==> config.mk <==
export PLATFORM = asap7
export DESIGN_NAME = biu_xbar_flat
export DESIGN_NICKNAME = d
export VERILOG_FILES = /design/src/rtl/biu_xbar_if.sv /design/src/rtl/biu_xbar.sv /design/src/flat_wrapper.sv
export SDC_FILE = /design/constraint.sdc
export NUM_CORES = 1
export LEC_CHECK = 0
export ABC_AREA = 0
export BUFFER_PORTS_ARGS = -buffer_cell BUFx2_ASAP7_75t_R
export CORE_MARGIN = 0.75
export CORE_UTILIZATION = 50
export CORNER = BC
export DETAILED_ROUTE_END_ITERATION = 6
export PLACE_DENSITY = 0.78
export SYNTH_ARGS = -nofsm -noshare
export SYNTH_HDL_FRONTEND = slang
export SYNTH_SLANG_ARGS = --single-unit
export TNS_END_PERCENT = 30
==> constraint.sdc <==
# times in ps, capacitances in fF
create_clock -name clk -period 610 [get_ports clk]
set_input_delay 122 -clock clk [delete_from_list [all_inputs] [get_ports clk]]
set_output_delay 122 -clock clk [all_outputs]
set_load 2 [all_outputs]
==> src/rtl/biu_xbar_if.sv <==
// Bus bundle for biu_xbar: CPU request side, shared Wishbone-classic slave side,
// and the error status registers.
interface biu_xbar_if #(
    parameter int NSLV = 4,
    parameter int AW   = 32,
    parameter int DW   = 32
);
    // CPU side
    logic                 cpu_req_i;
    logic                 cpu_we_i;
    logic [DW/8-1:0]      cpu_sel_i;
    logic [AW-1:0]        cpu_adr_i;
    logic [DW-1:0]        cpu_dat_i;
    logic [DW-1:0]        cpu_dat_o;
    logic                 cpu_ready_o;
    logic                 cpu_err_o;
    // Slave side
    logic [NSLV-1:0]      s_cyc_o;
    logic [NSLV-1:0]      s_stb_o;
    logic                 s_we_o;
    logic [AW-1:0]        s_adr_o;
    logic [DW/8-1:0]      s_sel_o;
    logic [DW-1:0]        s_dat_o;
    logic [NSLV*DW-1:0]   s_dat_i;
    logic [NSLV-1:0]      s_ack_i;
    logic [NSLV-1:0]      s_err_i;
    // Status
    logic [AW-1:0]        err_adr_o;
    logic [7:0]           err_cnt_o;

    // View of the bus unit itself
    modport slave (
        input  cpu_req_i, cpu_we_i, cpu_sel_i, cpu_adr_i, cpu_dat_i,
        output cpu_dat_o, cpu_ready_o, cpu_err_o,
        output s_cyc_o, s_stb_o, s_we_o, s_adr_o, s_sel_o, s_dat_o,
        input  s_dat_i, s_ack_i, s_err_i,
        output err_adr_o, err_cnt_o
    );

    // View of the surrounding environment (CPU plus peripherals)
    modport master (
        output cpu_req_i, cpu_we_i, cpu_sel_i, cpu_adr_i, cpu_dat_i,
        input  cpu_dat_o, cpu_ready_o, cpu_err_o,
        input  s_cyc_o, s_stb_o, s_we_o, s_adr_o, s_sel_o, s_dat_o,
        output s_dat_i, s_ack_i, s_err_i,
        input  err_adr_o, err_cnt_o
    );
endinterface

==> src/rtl/biu_xbar.sv <==
// Registered bus interface unit: routes one CPU request to one of NSLV
// Wishbone-classic slaves chosen by the top 4 address bits, with wait-state
// handshake, timeout, error response and error status registers.
module biu_xbar #(
    parameter int                NSLV     = 4,
    parameter int                AW       = 32,
    parameter int                DW       = 32,
    parameter logic [NSLV*4-1:0] SLV_TAGS = {4'hc, 4'h3, 4'h2, 4'h0},
    parameter int                TIMEOUT  = 255
) (
    input  logic         clk,
    input  logic         rst,
    biu_xbar_if.slave    bus
);
    typedef enum logic [1:0] {IDLE, BUSY, RESP} state_t;

    localparam logic [15:0] TMO_LAST = 16'(TIMEOUT - 1);

    state_t            state, state_nxt;
    logic [NSLV-1:0]   hit_vec;
    logic [NSLV-1:0]   cyc;
    logic              hit;
    logic              sel_ack, sel_err, tmo;
    logic              resp_err;
    logic [15:0]       cnt;
    logic [DW-1:0]     rdata;
    logic [DW-1:0]     cpu_dat;
    logic [AW-1:0]     s_adr, err_adr;
    logic [DW-1:0]     s_dat;
    logic [DW/8-1:0]   s_sel;
    logic              s_we;
    logic [7:0]        err_cnt;

    // Tag decode; scanning downward lets the lowest matching port win.
    always_comb begin
        hit_vec = '0;
        for (int i = NSLV - 1; i >= 0; i--) begin
            if (bus.cpu_adr_i[AW-1 -: 4] == SLV_TAGS[4*i +: 4]) begin
                hit_vec    = '0;
                hit_vec[i] = 1'b1;
            end
        end
    end

    assign hit = |hit_vec;

    // Only the selected port (the one whose cyc is up) is observed.
    always_comb begin
        rdata = '0;
        for (int i = 0; i < NSLV; i++) begin
            if (cyc[i]) rdata = bus.s_dat_i[DW*i +: DW];
        end
    end

    assign sel_ack = |(bus.s_ack_i & cyc);
    assign sel_err = |(bus.s_err_i & cyc);
    assign tmo     = (cnt == TMO_LAST);

    // State register
    always_ff @(posedge clk) begin
        if (rst) state <= IDLE;
        else     state <= state_nxt;
    end

    // Next-state logic
    always_comb begin
        state_nxt = state;
        case (state)
            IDLE: if (bus.cpu_req_i) state_nxt = hit ? BUSY : RESP;
            BUSY: if (sel_err || sel_ack || tmo) state_nxt = RESP;
            RESP: state_nxt = IDLE;
            default: state_nxt = IDLE;
        endcase
    end

    // Datapath: request latch, port select, wait counter, response and status
    always_ff @(posedge clk) begin
        if (rst) begin
            cyc      <= '0;
            cnt      <= '0;
            resp_err <= 1'b0;
            cpu_dat  <= '0;
            s_adr    <= '0;
            s_dat    <= '0;
            s_sel    <= '0;
            s_we     <= 1'b0;
            err_adr  <= '0;
            err_cnt  <= '0;
        end else begin
            case (state)
                IDLE: if (bus.cpu_req_i) begin
                    s_adr    <= bus.cpu_adr_i;
                    s_dat    <= bus.cpu_dat_i;
                    s_sel    <= bus.cpu_sel_i;
                    s_we     <= bus.cpu_we_i;
                    cyc      <= hit_vec;
                    cnt      <= '0;
                    resp_err <= !hit;
                    if (!hit) begin
                        cpu_dat <= '0;
                        err_adr <= bus.cpu_adr_i;
                        if (err_cnt != 8'hff) err_cnt <= err_cnt + 8'd1;
                    end
                end
                BUSY: begin
                    // err beats ack; ack beats the timeout
                    if (sel_err || (!sel_ack && tmo)) begin
                        cyc      <= '0;
                        cnt      <= '0;
                        resp_err <= 1'b1;
                        cpu_dat  <= '0;
                        err_adr  <= s_adr;
                        if (err_cnt != 8'hff) err_cnt <= err_cnt + 8'd1;
                    end else if (sel_ack) begin
                        cyc      <= '0;
                        cnt      <= '0;
                        resp_err <= 1'b0;
                        if (!s_we) cpu_dat <= rdata;
                    end else begin
                        cnt <= cnt + 16'd1;
                    end
                end
                default: ;
            endcase
        end
    end

    // Outputs: response pulses decoded from the RESP state, rest from registers
    always_comb begin
        bus.cpu_ready_o = (state == RESP) && !resp_err;
        bus.cpu_err_o   = (state == RESP) &&  resp_err;
        bus.cpu_dat_o   = cpu_dat;
        bus.s_cyc_o     = cyc;
        bus.s_stb_o     = cyc;
        bus.s_we_o      = s_we;
        bus.s_adr_o     = s_adr;
        bus.s_sel_o     = s_sel;
        bus.s_dat_o     = s_dat;
        bus.err_adr_o   = err_adr;
        bus.err_cnt_o   = err_cnt;
    end
endmodule

==> src/flat_wrapper.sv <==
// flat-port wrapper written by rule: the top's interface ports become plain ports
module biu_xbar_flat 
#(
    parameter int                NSLV     = 4,
    parameter int                AW       = 32,
    parameter int                DW       = 32,
    parameter logic [NSLV*4-1:0] SLV_TAGS = {4'hc, 4'h3, 4'h2, 4'h0},
    parameter int                TIMEOUT  = 255
)
  (clk, rst, bus_cpu_req_i, bus_cpu_we_i, bus_cpu_sel_i, bus_cpu_adr_i, bus_cpu_dat_i, bus_cpu_dat_o, bus_cpu_ready_o, bus_cpu_err_o, bus_s_cyc_o, bus_s_stb_o, bus_s_we_o, bus_s_adr_o, bus_s_sel_o, bus_s_dat_o, bus_s_dat_i, bus_s_ack_i, bus_s_err_i, bus_err_adr_o, bus_err_cnt_o);
  biu_xbar_if #(.NSLV(NSLV), .AW(AW), .DW(DW)) bus_i ();
  input  logic clk;
  input  logic rst;
  input wire logic [$bits(bus_i.cpu_req_i)-1:0] bus_cpu_req_i;
  input wire logic [$bits(bus_i.cpu_we_i)-1:0] bus_cpu_we_i;
  input wire logic [$bits(bus_i.cpu_sel_i)-1:0] bus_cpu_sel_i;
  input wire logic [$bits(bus_i.cpu_adr_i)-1:0] bus_cpu_adr_i;
  input wire logic [$bits(bus_i.cpu_dat_i)-1:0] bus_cpu_dat_i;
  output wire logic [$bits(bus_i.cpu_dat_o)-1:0] bus_cpu_dat_o;
  output wire logic [$bits(bus_i.cpu_ready_o)-1:0] bus_cpu_ready_o;
  output wire logic [$bits(bus_i.cpu_err_o)-1:0] bus_cpu_err_o;
  output wire logic [$bits(bus_i.s_cyc_o)-1:0] bus_s_cyc_o;
  output wire logic [$bits(bus_i.s_stb_o)-1:0] bus_s_stb_o;
  output wire logic [$bits(bus_i.s_we_o)-1:0] bus_s_we_o;
  output wire logic [$bits(bus_i.s_adr_o)-1:0] bus_s_adr_o;
  output wire logic [$bits(bus_i.s_sel_o)-1:0] bus_s_sel_o;
  output wire logic [$bits(bus_i.s_dat_o)-1:0] bus_s_dat_o;
  input wire logic [$bits(bus_i.s_dat_i)-1:0] bus_s_dat_i;
  input wire logic [$bits(bus_i.s_ack_i)-1:0] bus_s_ack_i;
  input wire logic [$bits(bus_i.s_err_i)-1:0] bus_s_err_i;
  output wire logic [$bits(bus_i.err_adr_o)-1:0] bus_err_adr_o;
  output wire logic [$bits(bus_i.err_cnt_o)-1:0] bus_err_cnt_o;
  assign bus_i.cpu_req_i = bus_cpu_req_i;
  assign bus_i.cpu_we_i = bus_cpu_we_i;
  assign bus_i.cpu_sel_i = bus_cpu_sel_i;
  assign bus_i.cpu_adr_i = bus_cpu_adr_i;
  assign bus_i.cpu_dat_i = bus_cpu_dat_i;
  assign bus_cpu_dat_o = bus_i.cpu_dat_o;
  assign bus_cpu_ready_o = bus_i.cpu_ready_o;
  assign bus_cpu_err_o = bus_i.cpu_err_o;
  assign bus_s_cyc_o = bus_i.s_cyc_o;
  assign bus_s_stb_o = bus_i.s_stb_o;
  assign bus_s_we_o = bus_i.s_we_o;
  assign bus_s_adr_o = bus_i.s_adr_o;
  assign bus_s_sel_o = bus_i.s_sel_o;
  assign bus_s_dat_o = bus_i.s_dat_o;
  assign bus_i.s_dat_i = bus_s_dat_i;
  assign bus_i.s_ack_i = bus_s_ack_i;
  assign bus_i.s_err_i = bus_s_err_i;
  assign bus_err_adr_o = bus_i.err_adr_o;
  assign bus_err_cnt_o = bus_i.err_cnt_o;
  biu_xbar #(.NSLV(NSLV), .AW(AW), .DW(DW), .SLV_TAGS(SLV_TAGS), .TIMEOUT(TIMEOUT)) u_core (.clk(clk), .rst(rst), .bus(bus_i));
endmodule
==> flow_metrics.tcl, run 1 <==
set metrics [dict create \
    status "complete, no violations" \
    grt_max_degree 109 \
    fmax_ghz 2.42 \
    viasPerCell 7.55 \
    path_class "reg2reg" \
    drcViolationCount 0 \
    skew_ps 4.12 \
    diodes 0 \
    ir_drop_v 0.00324 \
    drt_first_pass_iters 4 \
    start_util_pct 50.5 \
    hold_viol 0 \
    cp_data_arrival_time_ps 462 \
    mostFrequentLayoutCells "358 x BUFx2, 164 x DFFHQNx1, 151 x INVx1, 104 x AO21x1, 104 x OA211x2" \
    max_stage_delay_ps 106 \
    power.density_nw_per_um2 7740 \
    grt_pass1_wl_um 4920 \
    hold_class "reg2reg" \
    yosysUniqueCellTypes 33 \
    m3_length_um 1430 \
    final_max_slew_viol_count 0 \
    cpMaxStageDelayCell "DFFHQNx1" \
    path_cells "INVx1, BUFx3, AO22x1, OR4x2, AO31x2, OR3x1, AOI21x1" \
    startpoint_type "register" \
    wirelength_m2_um 1130 \
    final_common_cell "BUFx2" \
    die_y_um 17.3 \
    cts_root_buffer "BUFx4" \
    maxCapViolations 0 \
    holdBufCountCts 0 \
    route.vias.total 10700 \
    crit_fanout 64 \
    clk_path_buf_depth 2 \
    yosysSeqAreaShare_pct 38.5 \
    io_buffers 358 \
    die_area_um2 298 \
    finalInstanceArea_um2 156 \
    power_leakage_nw 99.2 \
    clkSinkCount 164 \
    nFillCells 1340 \
    drt_iter0_drc 363 \
    cts-resized-gates 0 \
    routedWlPerCell_um 2.26 \
    io_pins 359 \
    synth_area_per_cell_um2 0.124 \
    dpl_cell_area_um2 148 \
    syn_nets 1207 \
    cts_setup_buffers 0 \
    fin_crit_ps 413 \
    setup_viol_count_final 0 \
    synthCells 999 \
    hold-worst-slack_ps 40.3 \
    grt_setup_unrepaired "no" \
    drive_gt1_share_pct 49.1 \
    slew_headroom_pct 30.6 \
    row_count 58 \
    finalSetupTns_ps 0 \
    synthArstFlopShare_pct 0 \
    grt-ovfl-total 0 \
    drt_wl_total_um 3210 \
    nNetsFinal 1501 \
    synth_flop_cell "DFFHQNx1" \
    clock_latency_ps 63 \
    final_util_pct 63.3 \
    ys_ff_latch 164 \
    gp_congestion 0.614 \
    endpoint_kind "register" \
    hpwl_um 2190 \
    core_um2 246 \
    yosys_warnings 1 \
    post-route-period-util_pct 67.8 \
    cp_data_required_time_ps 658 \
    power_mw 1.21 \
    ant_nets 0 \
    synth.cell_area_um2 124 \
    area_growth_pct 25.3 \
    grt_pass1_vias 9934 \
    cts_made_buffers 17 \
    die_x_um 17.3 \
    wl_m4_um 411 \
    worst_slew_pin_slew_ps 222 \
    grt_use_total_pct 12.6 \
    clk_pin_slew_ps 13 \
    htreeDepth 4 \
    cts_tree "done" \
]
## power breakdown
group,internal [mW],switching (mW)
sequential,0.450,0.0113
clock,0.298,0.174
combinational,0.137,0.135
## kinds of logic after synthesis
family | synth area share (%)
AOI/OAI and AO/OA | 36.3
buffers and inverters | 10.9
and+or+nand+nor | 13.2
DFF | 38.5
xor gates and xnor gates | 1.03
## routing by layer
| metal | vias up | global-route usage [%] |
|---|---|---|
| M1 | 4074 | - |
| M2 | 5519 | 28.2 |
| M3 | 890 | 23.1 |
| M4 | 244 | 4.94 |
| M5 | 2 | 5.89 |
| M6 | 0 | 0 |
| M7 | - | 0 |
## per-stage QoR
stage | cells | setup slack (ps)
after floorplan | 999 | 321
after CTS | 1420 | 205
after detailed placement | 1388 | 210
after global placement | 1387 | 213
after global routing | 1422 | 188
final | 1422 | 197
## critical path, delay by kind of cell, from the launching register on
kind                   cells  cell delay [ps]
and+or+nand+nor            2               82
AOI/OAI and AO/OA          3              116
buffers and inverters      2               64
DFF                        1              106
## cell type report
class	count	area, µm²	area share (%)
Clock buffer	25	6.14	3.94
Clock inverter	7	1.11	0.712
Inverter	152	6.66	4.28
Multi-Input combinational cell	590	62.9	40.4
Sequential cell	164	47.8	30.7
Tap cell	116	3.38	2.17
Timing Repair Buffer	368	27.7	17.8
## registers in the layout, indices dropped and copies added (netlist names), 2 cells and up
name / flops
u_core.bus.cpu_dat_o: 32
u_core.bus.err_adr_o: 32
u_core.bus.s_adr_o: 32
u_core.bus.s_dat_o: 32
u_core.cnt: 16
u_core.bus.err_cnt_o: 8
u_core.bus.s_cyc_o: 4
u_core.bus.s_sel_o: 4
u_core.state: 2
## Yosys cell counts, types with 4 or more instances
cell type / count / area share [%]
AND2x2: 43 / 3.0
AND3x1: 13 / 0.92
AO21x1: 104 / 7.3
AO221x1: 32 / 3.8
AO22x1: 5 / 0.53
AOI21x1: 34 / 3.2
AOI22x1: 33 / 3.9
BUFx2: 85 / 5.0
BUFx3: 6 / 0.42
DFFHQNx1: 164 / 38
INVx1: 152 / 5.4
NAND2x1: 41 / 2.9
NOR2x1: 10 / 0.70
OA211x2: 104 / 9.8
OA21x2: 74 / 6.1
OAI21x1: 9 / 0.84
OR2x2: 4 / 0.28
OR3x1: 44 / 3.1
OR4x1: 14 / 1.2
OR5x1: 4 / 0.38
XOR2x2: 6 / 0.77
## worst paths after layout
kind	startpoint	to	slack [ps]	cells past startpoint
setup / recovery	u_core.bus.s_cyc_o[3]	u_core.bus.cpu_dat_o[22]	197	7
setup reg to reg	u_core.bus.s_cyc_o[3]	u_core.bus.cpu_dat_o[22]	197	7
hold / removal	u_core.bus.err_cnt_o[7]	u_core.bus.err_cnt_o[7]	40	1
hold reg to reg	u_core.bus.err_cnt_o[7]	u_core.bus.err_cnt_o[7]	40	1
(Power assumes the default switching activity.)
==> run 2: changes to the inputs <==
--- a/config.mk
+++ b/config.mk
@@ -8,10 +8,10 @@
 export ABC_AREA = 0
 export BUFFER_PORTS_ARGS = -buffer_cell BUFx2_ASAP7_75t_R
 export CORE_MARGIN = 0.75
-export CORE_UTILIZATION = 50
+export CORE_UTILIZATION = 46
 export CORNER = BC
 export DETAILED_ROUTE_END_ITERATION = 6
-export PLACE_DENSITY = 0.78
+export PLACE_DENSITY = 0.75
 export SYNTH_ARGS = -nofsm -noshare
 export SYNTH_HDL_FRONTEND = slang
 export SYNTH_SLANG_ARGS = --single-unit
==> constraint.sdc (replaced) <==
# times in ps, capacitances in fF
create_clock -name clk -period 350 [get_ports clk]
set_input_delay 70 -clock clk [delete_from_list [all_inputs] [get_ports clk]]
set_output_delay 70 -clock clk [all_outputs]
set_load 2 [all_outputs]
==> run 2 against run 1 <==
  * Sequential share of layout area increased by 0.12 points
  * Global-route usage down 1.1 points
  * Flip-flop and latch count unchanged
  * First-iteration DRC count decreased by 16%
  * Via count decreased by 0.90%
  * Critical endpoint is now bus_s_stb_o[3]
  * Register-to-register slack lost 140 ps
  * Setup slack got worse by 150 ps
  * Clock skew is 2.5 ps higher
==> flow_metrics.tcl, run 2 (synthesis results as in run 1) <==
set metrics [dict create \
    grt_max_degree 81 \
    start_util_pct 46.7 \
    seqPwrFrac_pct 41.5 \
    die_x_um 17.9 \
    drcViolationCount 0 \
    mostFrequentLayoutCells "358 x BUFx2, 164 x DFFHQNx1, 151 x INVx1, 104 x AO21x1, 104 x OA211x2" \
    combPwrFrac_pct 24.6 \
    drt_iter0_drc 305 \
    post-route-period-util_pct 87.2 \
    maxCapViolations 0 \
    pwr-share-clk_pct 33.8 \
    fin_crit_ps 305 \
    cts_root_buffer "BUFx4" \
    diodes 0 \
    cp_data_arrival_time_ps 235 \
    endpoint_kind "output port" \
    grt_pass1_vias 9857 \
    p_int_mw 1.36 \
    row_count 60 \
    cts-resized-gates 0 \
    crit_start "u_core.bus.s_cyc_o[3]" \
    cpMaxStageDelayCell "BUFx3" \
    reg2reg_from "u_core.cnt[4]" \
    cts_setup_buffers 0 \
    io_pins 359 \
    hold_viol 0 \
    cts_made_buffers 17 \
    grt_setup_unrepaired "no" \
    ff2ff_setup_slack_ps 61 \
    final_max_slew_viol_count 0 \
    power_mw 1.93 \
    die_area_um2 322 \
    crit_buf_inv 3 \
    final_util_pct 58.3 \
    nNetsFinal 1510 \
    grt_use_total_pct 11.5 \
    drt_wl_total_um 3150 \
    p_sw_share_pct 29.5 \
    critPathCapture "bus_s_stb_o[3]" \
    power_leakage_nw 98.0 \
    setup_viol_count_final 0 \
    path_cells "INVx1, BUFx3, BUFx2" \
    ir_drop_v 0.00625 \
    htreeDepth 4 \
    grt_pass1_wl_um 4850 \
    max_stage_delay_ps 48 \
    m3_length_um 1400 \
    reg2reg_depth 7 \
    finalSetupTns_ps 0 \
    io_buffers 358 \
    path_class "reg2out" \
    wirelength_m2_um 1130 \
    cp_top_family "buffers and inverters" \
    cp_data_required_time_ps 280 \
    viasPerCell 7.41 \
    net-switching-power_uw 570 \
    clk_pin_slew_ps 17 \
    cts_tree "done" \
    status "complete, no violations" \
    hold-worst-slack_ps 24.0 \
    clkSinkCount 164 \
    slew_headroom_pct 35.1 \
    clock_latency_ps 65 \
    hpwl_um 2270 \
    area_growth_pct 24.8 \
    power.density_nw_per_um2 12500 \
    clk_path_buf_depth 2 \
    route.vias.total 10600 \
    r2r-end "u_core.bus.cpu_dat_o[3]" \
    core_um2 266 \
    min_from "bus_cpu_dat_i[27]" \
    worst_slew_pin_slew_ps 208 \
    wl_m4_um 409 \
    drive_gt1_share_pct 49.4 \
    gp_congestion 0.580 \
    final_common_cell "BUFx2" \
    holdBufCountCts 0 \
    die_y_um 17.9 \
    crit_fanout 28 \
    routedWlPerCell_um 2.19 \
    grt-ovfl-total 0 \
    drt_first_pass_iters 4 \
    fmax_ghz 3.28 \
    skew_ps 6.58 \
    ant_nets 0 \
    cp_num_cells 3 \
    hold_class "in2reg" \
    startpoint_type "register" \
]
## run 2: cell count changes in the layout (fill, tap and decap cells not counted), sizes merged
cell	delta
CKINVDC	+2
INV	+4
BUF	+3
## run 2: how the worst min path moves through the flow
stage | cells past startpoint | endpoint | slack [ps]
after floorplan | 1 | u_core.bus.err_cnt_o[7] | 39
after global placement | 1 | u_core.bus.err_cnt_o[7] | 40
after detailed placement | 1 | u_core.bus.err_cnt_o[7] | 41
after CTS | 2 | u_core.bus.s_dat_o[5] | 23
after global routing | 2 | u_core.bus.s_dat_o[27] | 20
final | 2 | u_core.bus.s_dat_o[27] | 24
## run 2: final cells by class
class / count / area, µm²
Multi-Input combinational cell: 590 / 62.9
Clock inverter: 13 / 2.23
Inverter: 152 / 6.66
Timing Repair Buffer: 377 / 28.1
Sequential cell: 164 / 47.8
Tap cell: 120 / 3.50
Clock buffer: 19 / 3.83
Fill cell: 1462 / 111
## run 2: per-stage QoR
step	instances	worst slack, ps	cell area (µm²)
after floorplan	999	108	124
after global placement	1403	73.6	149
after detailed placement	1403	72.1	149
after CTS	1435	46.4	155
after global routing	1435	36.2	155
final	1435	44.9	155
## run 2: power by group through the flow
| stage | sequential, mW | clock (mW) | combinational [mW] |
|---|---|---|---|
| floorplan | 0.823 | 0 | 0.341 |
| global placement | 0.826 | 0 | 0.472 |
| detailed placement | 0.826 | 0 | 0.475 |
| CTS | 0.804 | 0.662 | 0.476 |
| global route | 0.805 | 0.683 | 0.498 |
| finish | 0.803 | 0.655 | 0.477 |
## run 2: routing by layer
metal | track usage, % | part of all wire (%)
M4 | 4.61 | 13
M5 | 5.07 | 6.6
M7 | 0 | 0
M3 | 21.3 | 45
M2 | 25.9 | 36
M6 | 0 | 0
==> run 3: changes to the inputs <==
--- a/config.mk
+++ b/config.mk
@@ -7,11 +7,13 @@
 export LEC_CHECK = 0
 export ABC_AREA = 0
 export BUFFER_PORTS_ARGS = -buffer_cell BUFx2_ASAP7_75t_R
+export CELL_PAD_IN_SITES_DETAIL_PLACEMENT = 1
+export CELL_PAD_IN_SITES_GLOBAL_PLACEMENT = 1
 export CORE_MARGIN = 0.75
-export CORE_UTILIZATION = 46
+export CORE_UTILIZATION = 35
 export CORNER = BC
 export DETAILED_ROUTE_END_ITERATION = 6
-export PLACE_DENSITY = 0.75
+export PLACE_DENSITY = 0.76
 export SYNTH_ARGS = -nofsm -noshare
 export SYNTH_HDL_FRONTEND = slang
 export SYNTH_SLANG_ARGS = --single-unit
==> run 3 against run 2 <==
  * Combinational power hardly changed
  * Cell count is 1.3% higher
  * Critical path depth is 3 higher
  * Largest cell class unchanged
==> flow_metrics.tcl, run 3 (synthesis results as in run 1) <==
set metrics [dict create \
    holdBufCountCts 0 \
    final_common_cell "BUFx2" \
    grt_max_degree 102 \
    area_growth_pct 26.1 \
    drcViolationCount 0 \
    route.vias.total 10600 \
    ant_nets 0 \
    worst_slew_pin_slew_ps 213 \
    nNetsFinal 1510 \
    cts_tree "done" \
    path_class "reg2reg" \
    cts_setup_buffers 0 \
    clk_path_buf_depth 2 \
    clk_pin_slew_ps 16 \
    maxCapViolations 0 \
    core_um2 350 \
    ir_drop_v 0.00451 \
    die_y_um 20.3 \
    htreeDepth 4 \
    viasPerCell 7.32 \
    die_area_um2 414 \
    hold_viol 0 \
    power.density_nw_per_um2 12700 \
    fmax_ghz 3.45 \
    status "complete, no violations" \
    post-route-period-util_pct 82.9 \
    cts_made_buffers 17 \
    startpoint_type "register" \
    slew_headroom_pct 33.6 \
    endpoint_kind "register" \
    drt_iter0_drc 273 \
    wl_m4_um 362 \
    grt_setup_unrepaired "no" \
    row_count 69 \
    clkSinkCount 164 \
    m3_length_um 1570 \
    wirelength_m2_um 1320 \
    gp_congestion 0.580 \
    diodes 0 \
    power_leakage_nw 98.3 \
    drt_first_pass_iters 4 \
    cp_data_arrival_time_ps 353 \
    power_mw 1.98 \
    drive_gt1_share_pct 49.4 \
    pre_cts_ws_ps 55.0 \
    start_util_pct 35.5 \
    cp_data_required_time_ps 413 \
    hold_class "in2reg" \
    cts_root_buffer "BUFx4" \
    io_buffers 358 \
    grt-ovfl-total 0 \
    grt_pass1_wl_um 5310 \
    grt_use_total_pct 10.1 \
    hpwl_um 2530 \
    mostFrequentLayoutCells "358 x BUFx2, 164 x DFFHQNx1, 151 x INVx1, 104 x AO21x1, 104 x OA211x2" \
    finalSetupTns_ps 0 \
    grt_pass1_vias 10300 \
    io_pins 359 \
    setup_viol_count_final 0 \
    die_x_um 20.3 \
    finalWorstSetupSlack_ps 59.9 \
    drt_wl_total_um 3530 \
    cts-resized-gates 0 \
    crit_fanout 43 \
    clock_latency_ps 65 \
    skew_ps 5.08 \
    final_max_slew_viol_count 0 \
    routedWlPerCell_um 2.43 \
    fin_crit_ps 290 \
]
==> run 3: changes by cell type in the layout (fill, tap and decap cells not counted), moves of 2 or more <==
cell / before / now
BUFx12: 2 / 0
BUFx3: 13 / 15
BUFx6f: 6 / 4
CKINVDCx6p67: 2 / 4
CKINVDCx8: 0 / 2
INVx3: 3 / 0
INVx5: 2 / 4
INVx6: 4 / 1
==> run 3: where the power goes <==
part           switching, mW  internal (mW)  total [mW]  leakage [nW]
clock                  0.353          0.350       0.704          5.22
combinational          0.239          0.237       0.476          66.4
sequential            0.0195          0.784       0.803          26.7
total                  0.612           1.37        1.98          98.3
==> run 3: worst paths after layout <==
kind / end / depth (start not counted) / startpoint / slack (ps)
worst max-delay path: u_core.bus.err_cnt_o[5] / 6 / u_core.cnt[4] / 60
worst min register to register: u_core.bus.err_cnt_o[7] / 1 / u_core.bus.err_cnt_o[7] / 41
worst max register to register: u_core.bus.err_cnt_o[5] / 6 / u_core.cnt[4] / 60
worst min-delay path: u_core.bus.s_dat_o[27] / 2 / bus_cpu_dat_i[27] / 23
==> run 3: routing by layer <==
metal  global-route usage (%)  share of wire [%]
M2                       22.0                 37
M3                       18.6                 44
M4                       3.95                 10
M5                       5.08                8.0
M6                          0                  0
M7                          0                  0
==> run 3: metrics by stage <==
step	util, %	hold slack [ps]	cells	area, µm²
finish	44.7	23.4	1453	157
global placement	42.7	40.1	1421	149
CTS	44.7	20.7	1453	157
detailed placement	42.7	40.3	1421	149
global route	44.7	19.1	1453	157
floorplan	-	38.7	999	124
==> run 3: layout make-up <==
| cell class | count | area [µm²] |
|---|---|---|
| sequential | 164 | 47.8 |
| multi-input combinational | 590 | 62.9 |
| inverter | 152 | 6.66 |
| clock inverter | 14 | 3.38 |
| clock buffer | 18 | 3.81 |
| tap | 138 | 4.02 |
| fill | 2380 | 193 |
| timing repair buffer | 377 | 28.0 |
==> run 3: worst max-delay path: stages (launching register included) <==
cell and delay, ps:
DFFHQNx1 47, OR4x1 37, OR4x1 33, OR4x2 41, AO21x2 60, OR3x1 37, OA211x2 23
